### src/rtl/stage_decode_pkg.sv
// Shared types, RV32I encodings and immediate helpers for the decode stage.
package stage_decode_pkg;

    localparam logic [6:0] OPC_LUI      = 7'b0110111;
    localparam logic [6:0] OPC_AUIPC    = 7'b0010111;
    localparam logic [6:0] OPC_JAL      = 7'b1101111;
    localparam logic [6:0] OPC_JALR     = 7'b1100111;
    localparam logic [6:0] OPC_BRANCH   = 7'b1100011;
    localparam logic [6:0] OPC_LOAD     = 7'b0000011;
    localparam logic [6:0] OPC_STORE    = 7'b0100011;
    localparam logic [6:0] OPC_OP_IMM   = 7'b0010011;
    localparam logic [6:0] OPC_OP       = 7'b0110011;
    localparam logic [6:0] OPC_MISC_MEM = 7'b0001111;
    localparam logic [6:0] OPC_SYSTEM   = 7'b1110011;

    localparam logic [2:0] F3_BEQ  = 3'd0;
    localparam logic [2:0] F3_BNE  = 3'd1;
    localparam logic [2:0] F3_BLT  = 3'd4;
    localparam logic [2:0] F3_BGE  = 3'd5;
    localparam logic [2:0] F3_BLTU = 3'd6;
    localparam logic [2:0] F3_BGEU = 3'd7;

    localparam logic [2:0] F3_ADD  = 3'd0;
    localparam logic [2:0] F3_SLL  = 3'd1;
    localparam logic [2:0] F3_SLT  = 3'd2;
    localparam logic [2:0] F3_SLTU = 3'd3;
    localparam logic [2:0] F3_XOR  = 3'd4;
    localparam logic [2:0] F3_SRL  = 3'd5;
    localparam logic [2:0] F3_OR   = 3'd6;
    localparam logic [2:0] F3_AND  = 3'd7;

    localparam logic [6:0] F7_BASE = 7'b0000000;
    localparam logic [6:0] F7_ALT  = 7'b0100000;

    typedef enum logic [3:0] {
        ALU_ADD, ALU_SUB, ALU_SLL, ALU_SLT, ALU_SLTU,
        ALU_XOR, ALU_SRL, ALU_SRA, ALU_OR, ALU_AND
    } alu_op_t;

    typedef enum logic [1:0] { SRC_A_RS1, SRC_A_PC, SRC_A_ZERO } alu_src_a_t;
    typedef enum logic       { SRC_B_RS2, SRC_B_IMM } alu_src_b_t;
    typedef enum logic [1:0] { WB_ALU, WB_MEM, WB_PC4 } wb_sel_t;
    typedef enum logic [1:0] { MEM_B, MEM_H, MEM_W } mem_size_t;

    typedef struct packed {
        logic        valid;
        logic [31:0] pc;
        logic [31:0] pc_plus_four;
    } if_id_reg_t;

    typedef struct packed {
        logic        valid;
        logic        illegal;
        logic [31:0] pc;
        logic [31:0] pc_plus_four;
        logic [4:0]  rs1_addr;
        logic [4:0]  rs2_addr;
        logic [4:0]  rd_addr;
        logic [31:0] rs1_data;
        logic [31:0] rs2_data;
        logic [31:0] imm;
        alu_op_t     alu_op;
        alu_src_a_t  alu_src_a;
        alu_src_b_t  alu_src_b;
        logic        mem_rd;
        logic        mem_wr;
        mem_size_t   mem_size;
        logic        mem_unsigned;
        logic        reg_write;
        wb_sel_t     wb_sel;
    } id_ex_reg_t;

    function automatic logic [31:0] imm_i(input logic [31:0] ir);
        return {{20{ir[31]}}, ir[31:20]};
    endfunction

    function automatic logic [31:0] imm_s(input logic [31:0] ir);
        return {{20{ir[31]}}, ir[31:25], ir[11:7]};
    endfunction

    function automatic logic [31:0] imm_b(input logic [31:0] ir);
        return {{19{ir[31]}}, ir[31], ir[7], ir[30:25], ir[11:8], 1'b0};
    endfunction

    function automatic logic [31:0] imm_u(input logic [31:0] ir);
        return {ir[31:12], 12'b0};
    endfunction

    function automatic logic [31:0] imm_j(input logic [31:0] ir);
        return {{11{ir[31]}}, ir[31], ir[19:12], ir[20], ir[30:21], 1'b0};
    endfunction

    // alt selects SUB/SRA; callers decide when funct7 bit 5 is meaningful
    function automatic alu_op_t alu_from_f3(input logic [2:0] f3, input logic alt);
        case (f3)
            F3_ADD:  return alt ? ALU_SUB : ALU_ADD;
            F3_SLL:  return ALU_SLL;
            F3_SLT:  return ALU_SLT;
            F3_SLTU: return ALU_SLTU;
            F3_XOR:  return ALU_XOR;
            F3_SRL:  return alt ? ALU_SRA : ALU_SRL;
            F3_OR:   return ALU_OR;
            default: return ALU_AND;
        endcase
    endfunction

endpackage

### src/rtl/stage_decode_reg_file.sv
// 32x32 register file: two combinational reads, one write, WB write-through, x0 reads 0.
module stage_decode_reg_file (
    input  logic        clk,
    input  logic [4:0]  raddr1,
    input  logic [4:0]  raddr2,
    output logic [31:0] rdata1,
    output logic [31:0] rdata2,
    input  logic        we,
    input  logic [4:0]  waddr,
    input  logic [31:0] wdata
);

    logic [31:0] regs [32];

    always_ff @(posedge clk) begin
        if (we && waddr != 5'd0)
            regs[waddr] <= wdata;
    end

    always_comb begin
        rdata1 = regs[raddr1];
        if (raddr1 == 5'd0)
            rdata1 = '0;
        else if (we && waddr == raddr1)
            rdata1 = wdata;
    end

    always_comb begin
        rdata2 = regs[raddr2];
        if (raddr2 == 5'd0)
            rdata2 = '0;
        else if (we && waddr == raddr2)
            rdata2 = wdata;
    end

endmodule

### src/rtl/stage_decode.sv
// RV32I decode stage: regfile read, immediates, control, ID-resolved jumps/branches,
// hazard detection and the ID-EX pipeline register.
module stage_decode
    import stage_decode_pkg::*;
#(
    parameter logic [31:0] RESET_NOP_INSTR = 32'h0000_0013
) (
    input  logic        clk,
    input  logic        rst_i,
    input  logic        stall_i,
    input  if_id_reg_t  if_id_reg_i,
    input  logic [31:0] imem_rdata_i,
    input  logic [4:0]  ex_rd_i,
    input  logic        ex_reg_write_i,
    input  logic        ex_is_load_i,
    input  logic [4:0]  mem_rd_i,
    input  logic        mem_reg_write_i,
    input  logic        mem_is_load_i,
    input  logic [31:0] mem_result_i,
    input  logic [4:0]  wb_rd_i,
    input  logic        wb_we_i,
    input  logic [31:0] wb_data_i,
    output logic        stall_o,
    output logic        squash_o,
    output logic        instr_jal_o,
    output logic        instr_jalr_o,
    output logic        branch_taken_o,
    output logic [31:0] jal_addr_o,
    output logic [31:0] branch_addr_o,
    output logic [31:0] jalr_addr_o,
    output id_ex_reg_t  id_ex_reg_o
);

    logic [31:0] instr;
    logic [6:0]  opcode;
    logic [2:0]  f3;
    logic [6:0]  f7;
    logic [4:0]  rs1, rs2, rd;

    assign instr  = if_id_reg_i.valid ? imem_rdata_i : RESET_NOP_INSTR;
    assign opcode = instr[6:0];
    assign rd     = instr[11:7];
    assign f3     = instr[14:12];
    assign rs1    = instr[19:15];
    assign rs2    = instr[24:20];
    assign f7     = instr[31:25];

    logic [31:0] rf_rdata1, rf_rdata2;

    stage_decode_reg_file u_reg_file (
        .clk    (clk),
        .raddr1 (rs1),
        .raddr2 (rs2),
        .rdata1 (rf_rdata1),
        .rdata2 (rf_rdata2),
        .we     (wb_we_i),
        .waddr  (wb_rd_i),
        .wdata  (wb_data_i)
    );

    id_ex_reg_t dec;
    logic       legal, use_rs1, use_rs2, is_branch, is_jal, is_jalr;

    always_comb begin
        dec              = '0;
        legal            = 1'b1;
        use_rs1          = 1'b0;
        use_rs2          = 1'b0;
        is_branch        = 1'b0;
        is_jal           = 1'b0;
        is_jalr          = 1'b0;
        dec.valid        = if_id_reg_i.valid;
        dec.pc           = if_id_reg_i.pc;
        dec.pc_plus_four = if_id_reg_i.pc_plus_four;
        dec.rs1_addr     = rs1;
        dec.rs2_addr     = rs2;
        dec.rd_addr      = rd;
        dec.rs1_data     = rf_rdata1;
        dec.rs2_data     = rf_rdata2;
        dec.alu_op       = ALU_ADD;
        dec.alu_src_a    = SRC_A_RS1;
        dec.alu_src_b    = SRC_B_RS2;
        dec.mem_size     = MEM_W;
        dec.wb_sel       = WB_ALU;

        case (opcode)
            OPC_LUI: begin
                dec.imm       = imm_u(instr);
                dec.alu_src_a = SRC_A_ZERO;
                dec.alu_src_b = SRC_B_IMM;
                dec.reg_write = 1'b1;
            end
            OPC_AUIPC: begin
                dec.imm       = imm_u(instr);
                dec.alu_src_a = SRC_A_PC;
                dec.alu_src_b = SRC_B_IMM;
                dec.reg_write = 1'b1;
            end
            OPC_JAL: begin
                is_jal        = 1'b1;
                dec.imm       = imm_j(instr);
                dec.reg_write = 1'b1;
                dec.wb_sel    = WB_PC4;
            end
            OPC_JALR: begin
                legal         = (f3 == 3'd0);
                is_jalr       = 1'b1;
                use_rs1       = 1'b1;
                dec.imm       = imm_i(instr);
                dec.reg_write = 1'b1;
                dec.wb_sel    = WB_PC4;
            end
            OPC_BRANCH: begin
                legal         = (f3 != 3'd2) && (f3 != 3'd3);
                is_branch     = 1'b1;
                use_rs1       = 1'b1;
                use_rs2       = 1'b1;
                dec.imm       = imm_b(instr);
                dec.alu_op    = ALU_SUB;
            end
            OPC_LOAD: begin
                legal            = (f3 != 3'd3) && (f3 != 3'd6) && (f3 != 3'd7);
                use_rs1          = 1'b1;
                dec.imm          = imm_i(instr);
                dec.alu_src_b    = SRC_B_IMM;
                dec.mem_rd       = 1'b1;
                dec.mem_size     = mem_size_t'(f3[1:0]);
                dec.mem_unsigned = f3[2];
                dec.reg_write    = 1'b1;
                dec.wb_sel       = WB_MEM;
            end
            OPC_STORE: begin
                legal         = (f3[2] == 1'b0) && (f3[1:0] != 2'd3);
                use_rs1       = 1'b1;
                use_rs2       = 1'b1;
                dec.imm       = imm_s(instr);
                dec.alu_src_b = SRC_B_IMM;
                dec.mem_wr    = 1'b1;
                dec.mem_size  = mem_size_t'(f3[1:0]);
            end
            OPC_OP_IMM: begin
                // shift-immediates reuse the funct7 slot as a sub-opcode
                if (f3 == F3_SLL)
                    legal = (f7 == F7_BASE);
                else if (f3 == F3_SRL)
                    legal = (f7 == F7_BASE) || (f7 == F7_ALT);
                use_rs1       = 1'b1;
                dec.imm       = imm_i(instr);
                dec.alu_src_b = SRC_B_IMM;
                dec.alu_op    = alu_from_f3(f3, (f3 == F3_SRL) && f7[5]);
                dec.reg_write = 1'b1;
            end
            OPC_OP: begin
                legal         = (f7 == F7_BASE) ||
                                ((f7 == F7_ALT) && (f3 == F3_ADD || f3 == F3_SRL));
                use_rs1       = 1'b1;
                use_rs2       = 1'b1;
                dec.alu_op    = alu_from_f3(f3, f7[5]);
                dec.reg_write = 1'b1;
            end
            default: legal = 1'b0;
        endcase

        if (!legal) begin
            dec.illegal   = 1'b1;
            dec.reg_write = 1'b0;
            dec.mem_rd    = 1'b0;
            dec.mem_wr    = 1'b0;
            use_rs1       = 1'b0;
            use_rs2       = 1'b0;
            is_branch     = 1'b0;
            is_jal        = 1'b0;
            is_jalr       = 1'b0;
        end
    end

    // Operands for branch compare and jalr; MEM ALU result beats WB write-through.
    logic        fwd1, fwd2;
    logic [31:0] op1, op2;

    assign fwd1 = mem_reg_write_i && !mem_is_load_i && mem_rd_i == rs1 && rs1 != 5'd0;
    assign fwd2 = mem_reg_write_i && !mem_is_load_i && mem_rd_i == rs2 && rs2 != 5'd0;
    assign op1  = fwd1 ? mem_result_i : rf_rdata1;
    assign op2  = fwd2 ? mem_result_i : rf_rdata2;

    logic cond;

    always_comb begin
        case (f3)
            F3_BEQ:  cond = (op1 == op2);
            F3_BNE:  cond = (op1 != op2);
            F3_BLT:  cond = ($signed(op1) <  $signed(op2));
            F3_BGE:  cond = ($signed(op1) >= $signed(op2));
            F3_BLTU: cond = (op1 <  op2);
            F3_BGEU: cond = (op1 >= op2);
            default: cond = 1'b0;
        endcase
    end

    logic ex_hit1, ex_hit2, mem_hit1, mem_hit2, ctrl, hazard;

    assign ex_hit1  = use_rs1 && rs1 != 5'd0 && ex_reg_write_i && ex_rd_i == rs1;
    assign ex_hit2  = use_rs2 && rs2 != 5'd0 && ex_reg_write_i && ex_rd_i == rs2;
    assign mem_hit1 = use_rs1 && rs1 != 5'd0 && mem_reg_write_i && mem_rd_i == rs1;
    assign mem_hit2 = use_rs2 && rs2 != 5'd0 && mem_reg_write_i && mem_rd_i == rs2;
    assign ctrl     = is_branch || is_jalr;

    // ALU results in EX/MEM are forwarded in EX, so only loads and ID-resolved control stall.
    assign hazard = if_id_reg_i.valid &&
                    ((ex_is_load_i && (ex_hit1 || ex_hit2)) ||
                     (ctrl && (ex_hit1 || ex_hit2)) ||
                     (ctrl && mem_is_load_i && (mem_hit1 || mem_hit2)));

    logic go;

    assign go             = if_id_reg_i.valid && !hazard && !stall_i;
    assign instr_jal_o    = go && is_jal;
    assign instr_jalr_o   = go && is_jalr;
    assign branch_taken_o = go && is_branch && cond;
    assign squash_o       = instr_jal_o || instr_jalr_o || branch_taken_o;
    assign stall_o        = stall_i || hazard;

    assign jal_addr_o    = if_id_reg_i.pc + imm_j(instr);
    assign branch_addr_o = if_id_reg_i.pc + imm_b(instr);
    assign jalr_addr_o   = (op1 + imm_i(instr)) & ~32'd1;

    always_ff @(posedge clk) begin
        if (rst_i)
            id_ex_reg_o <= '0;
        else if (stall_i)
            id_ex_reg_o <= id_ex_reg_o;
        else if (hazard)
            id_ex_reg_o <= '0;
        else
            id_ex_reg_o <= dec;
    end

    a_one_redirect: assert property (@(posedge clk) disable iff (rst_i)
        $onehot0({instr_jal_o, instr_jalr_o, branch_taken_o}));

endmodule

### config.mk
export PLATFORM = asap7
export DESIGN_NAME = stage_decode
export DESIGN_NICKNAME = d
export VERILOG_FILES = /design/src/rtl/stage_decode_pkg.sv /design/src/rtl/stage_decode_reg_file.sv /design/src/rtl/stage_decode.sv
export SDC_FILE = /design/constraint.sdc
export NUM_CORES = 2
export LEC_CHECK = 0
export ABC_AREA = 0
export BUFFER_PORTS_ARGS = -buffer_cell BUFx3_ASAP7_75t_R
export CAP_MARGIN = 10
export CORE_ASPECT_RATIO = 0.7
export CORE_MARGIN = 2.5
export CORE_UTILIZATION = 35
export CORNER = TC
export DETAILED_ROUTE_END_ITERATION = 16
export PLACE_DENSITY = 0.49
export REMOVE_ABC_BUFFERS = 1
export SLEW_MARGIN = 25
export SYNTH_ARGS = -nofsm -noshare
export SYNTH_HDL_FRONTEND = slang
export SYNTH_SLANG_ARGS = --single-unit
### constraint.sdc
# times in ps, capacitances in fF
create_clock -name clk -period 1205 [get_ports clk]
set_input_delay 120.5 -clock clk [delete_from_list [all_inputs] [get_ports clk]]
set_output_delay 120.5 -clock clk [all_outputs]
set_load 10 [all_outputs]
==> results.toml <==
[sta]
relSlewSlack = 0.2286
fin_skew_ps = 11.77
finalSetupViolations = 0
rsz0062_at_grt = "false"
clock.fmax_mhz = 892.2
finalMaxSlewViolations = 0
worstMarginPinSlew_ps = 246.9
fin_crit_sh = 0.9301
hold_viol = 0
period_needed_ps = 1121

[power]
max-vdd-ir-drop_v = 0.001889
power_density_mw_per_mm2 = 3889
cellLeakagePower_uw = 0.9540

[grt]
track_usage = 0.1366
grt_max_degree = 100
grt-ovfl-total = 0
grt_pass1_wl_mm = 58.61
grt_pass1_vias = 73050

[floorplanning]
die_y_microns = 51.81
die_width_microns = 71.87
dieArea_sq_mm = 0.003724
row_count = 172
start_util = 0.3532
core_sq_mm = 0.003102
ioPinCount = 477

[layout]
area.growth.synth_to_final_pct = 5.331
instances_no_fill = 9460
fillerInstances = 14750
utilization = 0.3720
final_layout_size_suffix_gt1_frac = 0.2854
multiInputGateArea_sq_um = 648.5
regArea_sq_um = 345.3
nets = 9076
n_antenna_cell = 0

[clocking]
cts_made_buffers = 70
cts_resized = 0
cts.clk_slew.worst_paths_ps = 18
clock_latency_ps = 110
postCtsSetupRepairBufs = 0
cts.sinks = 1184
cts_max_level = 3
cts_max_path_buffers = 3
cts_tree = "built"
root_buffer = "BUFx16f"
cts_hold_buf = 0

[logic_synthesis]
synth_cells = 9006
ys_types = 51
ys_dominant_reg_cell = "DFFHQNx1"
yosys_warnings = 2
synth_async_sr_flop_share = 0
synth_seq_cells = 1184
syn_area_per_cell_sq_um = 0.1217
netlist_area_sq_mm = 0.001096
yosysSeqAreaShare = 0.3151

[detailed_routing]
firstDrtPassIters = 4
drt-vias-per-instance = 9.727
drt_iter0_markers = 2412
vias = 92010
ant_nets = 0
avgRoutedWirePerCell_microns = 4.737
drc = 0
routed_wl_mm = 44.81

[min_path]
min_from = "imem_rdata_i[27]"
min_to = "id_ex_reg_o[22]$_SDFFE_PP0N_"
hp-class = "in2reg"
hold_depth = 4

[job]
maxCapViolCount = 0

[placement]
port_buffers = 475
dp.cells = 9317
dpl.hpwl_mm = 29.58
place_congestion = 0.6267

[critical_path]
cp.required_ps = 1085
endpoint_kind = "output port"
start_kind = "primary input"
path_max_fanout = 40
reg2reg_to = "id_ex_reg_o[85]$_SDFFE_PP0N_"
arrival_ps = 1000
r2r_setup_slack_ps = 863
r2r_cells = 9
worstReg2RegStart = "u_reg_file.regs[25][6]$_DFFE_PP_"
critical_path_class = "in2out"

[run_status]
status = "finished, final reports clean"
[flip-flops by register name, summed over array words and instances, names as in the netlist]
signal and cells:
id_ex_reg_o 192, u_reg_file.regs 992
[where the power goes]
part / total [uW] / internal [uW] / switching, uW
combinational: 1430 / 709 / 721
clock: 1230 / 757 / 469
sequential: 1830 / 1570 / 258
total: 4490 / 3040 / 1450
[critical path, cell delays in order]
cell     delay (ps)
BUFx12           27
INVx4            96
BUFx6f           38
BUFx24           25
BUFx24           46
OAI21x1          20
AO221x1          35
OA22x2           29
AO21x1           24
AO31x2           29
OA211x2          45
XOR2x2           41
OR4x1            35
NOR3x1           39
AND5x1           37
OR4x1            59
OR3x1            36
OA211x2          37
OAI21x1          14
BUFx3            36
[placed cells by master, fill, tap and decap left out, types with 15 or more instances in the layout]
cell / synthesis / routed
BUFx24: 0 / 92
XNOR2x2: 176 / 176
AND2x2: 345 / 345
DFFHQNx1: 1184 / 1184
OR2x2: 81 / 81
AO31x2: 35 / 35
BUFx3: 112 / 623
NAND2x1: 350 / 350
OR4x1: 88 / 88
INVx1: 703 / 697
AOI221x1: 26 / 26
AND3x1: 281 / 281
AO222x2: 101 / 101
OA22x2: 60 / 60
OA222x2: 24 / 24
OAI22x1: 110 / 110
XOR2x2: 28 / 28
NOR2x1: 1321 / 1321
AOI21x1: 101 / 101
OR3x1: 155 / 155
AND4x1: 49 / 49
AO221x1: 149 / 149
MAJx2: 40 / 40
AO211x2: 48 / 48
AO22x1: 54 / 54
AO21x1: 1501 / 1500
BUFx10: 0 / 23
AO32x1: 32 / 32
OA21x2: 369 / 369
OA221x2: 20 / 20
OA31x2: 20 / 20
OAI21x1: 169 / 169
AOI22x1: 29 / 29
INVx3: 1 / 15
OA211x2: 342 / 342
AOI211x1: 48 / 48
BUFx6f: 17 / 46
[Yosys cell counts (all sizes together) (5+ instances only)]
master	n	share of area
AND2	352	0.028
AND3	281	0.022
AND4	50	0.0047
AND5	9	0.0011
AO21	1503	0.12
AO211	48	0.010
AO22	54	0.0065
AO221	149	0.020
AO222	101	0.016
AO31	35	0.0075
AO32	32	0.0034
AOI21	101	0.011
AOI211	48	0.0077
AOI22	29	0.0039
AOI221	26	0.0048
BUF	897	0.065
DFFHQN	1184	0.32
FA	5	0.00093
INV	710	0.028
MAJ	40	0.0048
NAND2	355	0.029
NAND3	6	0.00088
NOR2	1321	0.11
NOR3	8	0.0012
OA21	369	0.034
OA211	342	0.036
OA22	60	0.0080
OA221	20	0.0043
OA222	24	0.0038
OA31	20	0.0040
OAI21	169	0.018
OAI22	110	0.015
OR2	81	0.0065
OR3	155	0.012
OR4	88	0.0082
OR5	14	0.0015
XNOR2	181	0.027
XOR2	28	0.0041
[how the worst max path moves through the flow]
stage / start / depth (start not counted) / to / slack [ps]
6_report: imem_rdata_i[20] / 20 / squash_o / 84
4_1_cts: if_id_reg_i[64] / 22 / jal_addr_o[25] / 133
5_1_grt: if_id_reg_i[64] / 22 / jal_addr_o[25] / 69
3_5_place_dp: if_id_reg_i[64] / 22 / jal_addr_o[25] / 132
2_1_floorplan: imem_rdata_i[20] / 15 / branch_taken_o / -143
3_3_place_gp: if_id_reg_i[64] / 22 / jal_addr_o[25] / 134
[through the flow]
step                      total power, uW  setup slack, ps  setup TNS, ps  hold slack (ps)  instance area (sq um)
final                                4488            84.20              0            48.72                   1154
after global routing                 4587            68.72              0            41.99                   1154
after CTS                            4471            133.0              0            25.09                   1149
after detailed placement             3274            132.4              0            66.04                   1107
after global placement               3269            134.0              0            65.01                   1105
after floorplan                      2956           -142.7         -275.7            63.70                   1025
[cell families (layout without fill, tap and decap cells)]
group | Yosys count | after routing | share of synthesized area
AO/OA/AOI/OAI | 3240 | 3240 | 0.3341
AND/OR/NAND/NOR | 2720 | 2720 | 0.2214
buffers and inverters | 1607 | 1543 | 0.09301
flip-flops | 1184 | 1184 | 0.3151
XOR/XNOR | 209 | 209 | 0.03066
adder cells (fa/ha/maj) | 45 | 45 | 0.005722
other | 1 | 1 | 0.00003992
[area by class of cell]
| type | instances | area share |
|---|---|---|
| tap | 518 | 0.01309 |
| clock buffer | 108 | 0.03480 |
| timing repair buffer | 706 | 0.06205 |
| inverter | 710 | 0.02720 |
| sequential | 1184 | 0.2992 |
| multi-input combinational | 6214 | 0.5619 |
| clock inverter | 19 | 0.001756 |
| tie | 1 | 0.00003790 |
[layer usage]
layer	wire, microns	share of wire	track usage
M2	18030	0.40	0.3315
M3	19280	0.43	0.2517
M4	6020	0.13	0.05694
M5	1424	0.032	0.02686
M6	47	0.0010	0.001011
M7	11	0.00025	0
Note: power is estimated with default switching activity, not from simulation.
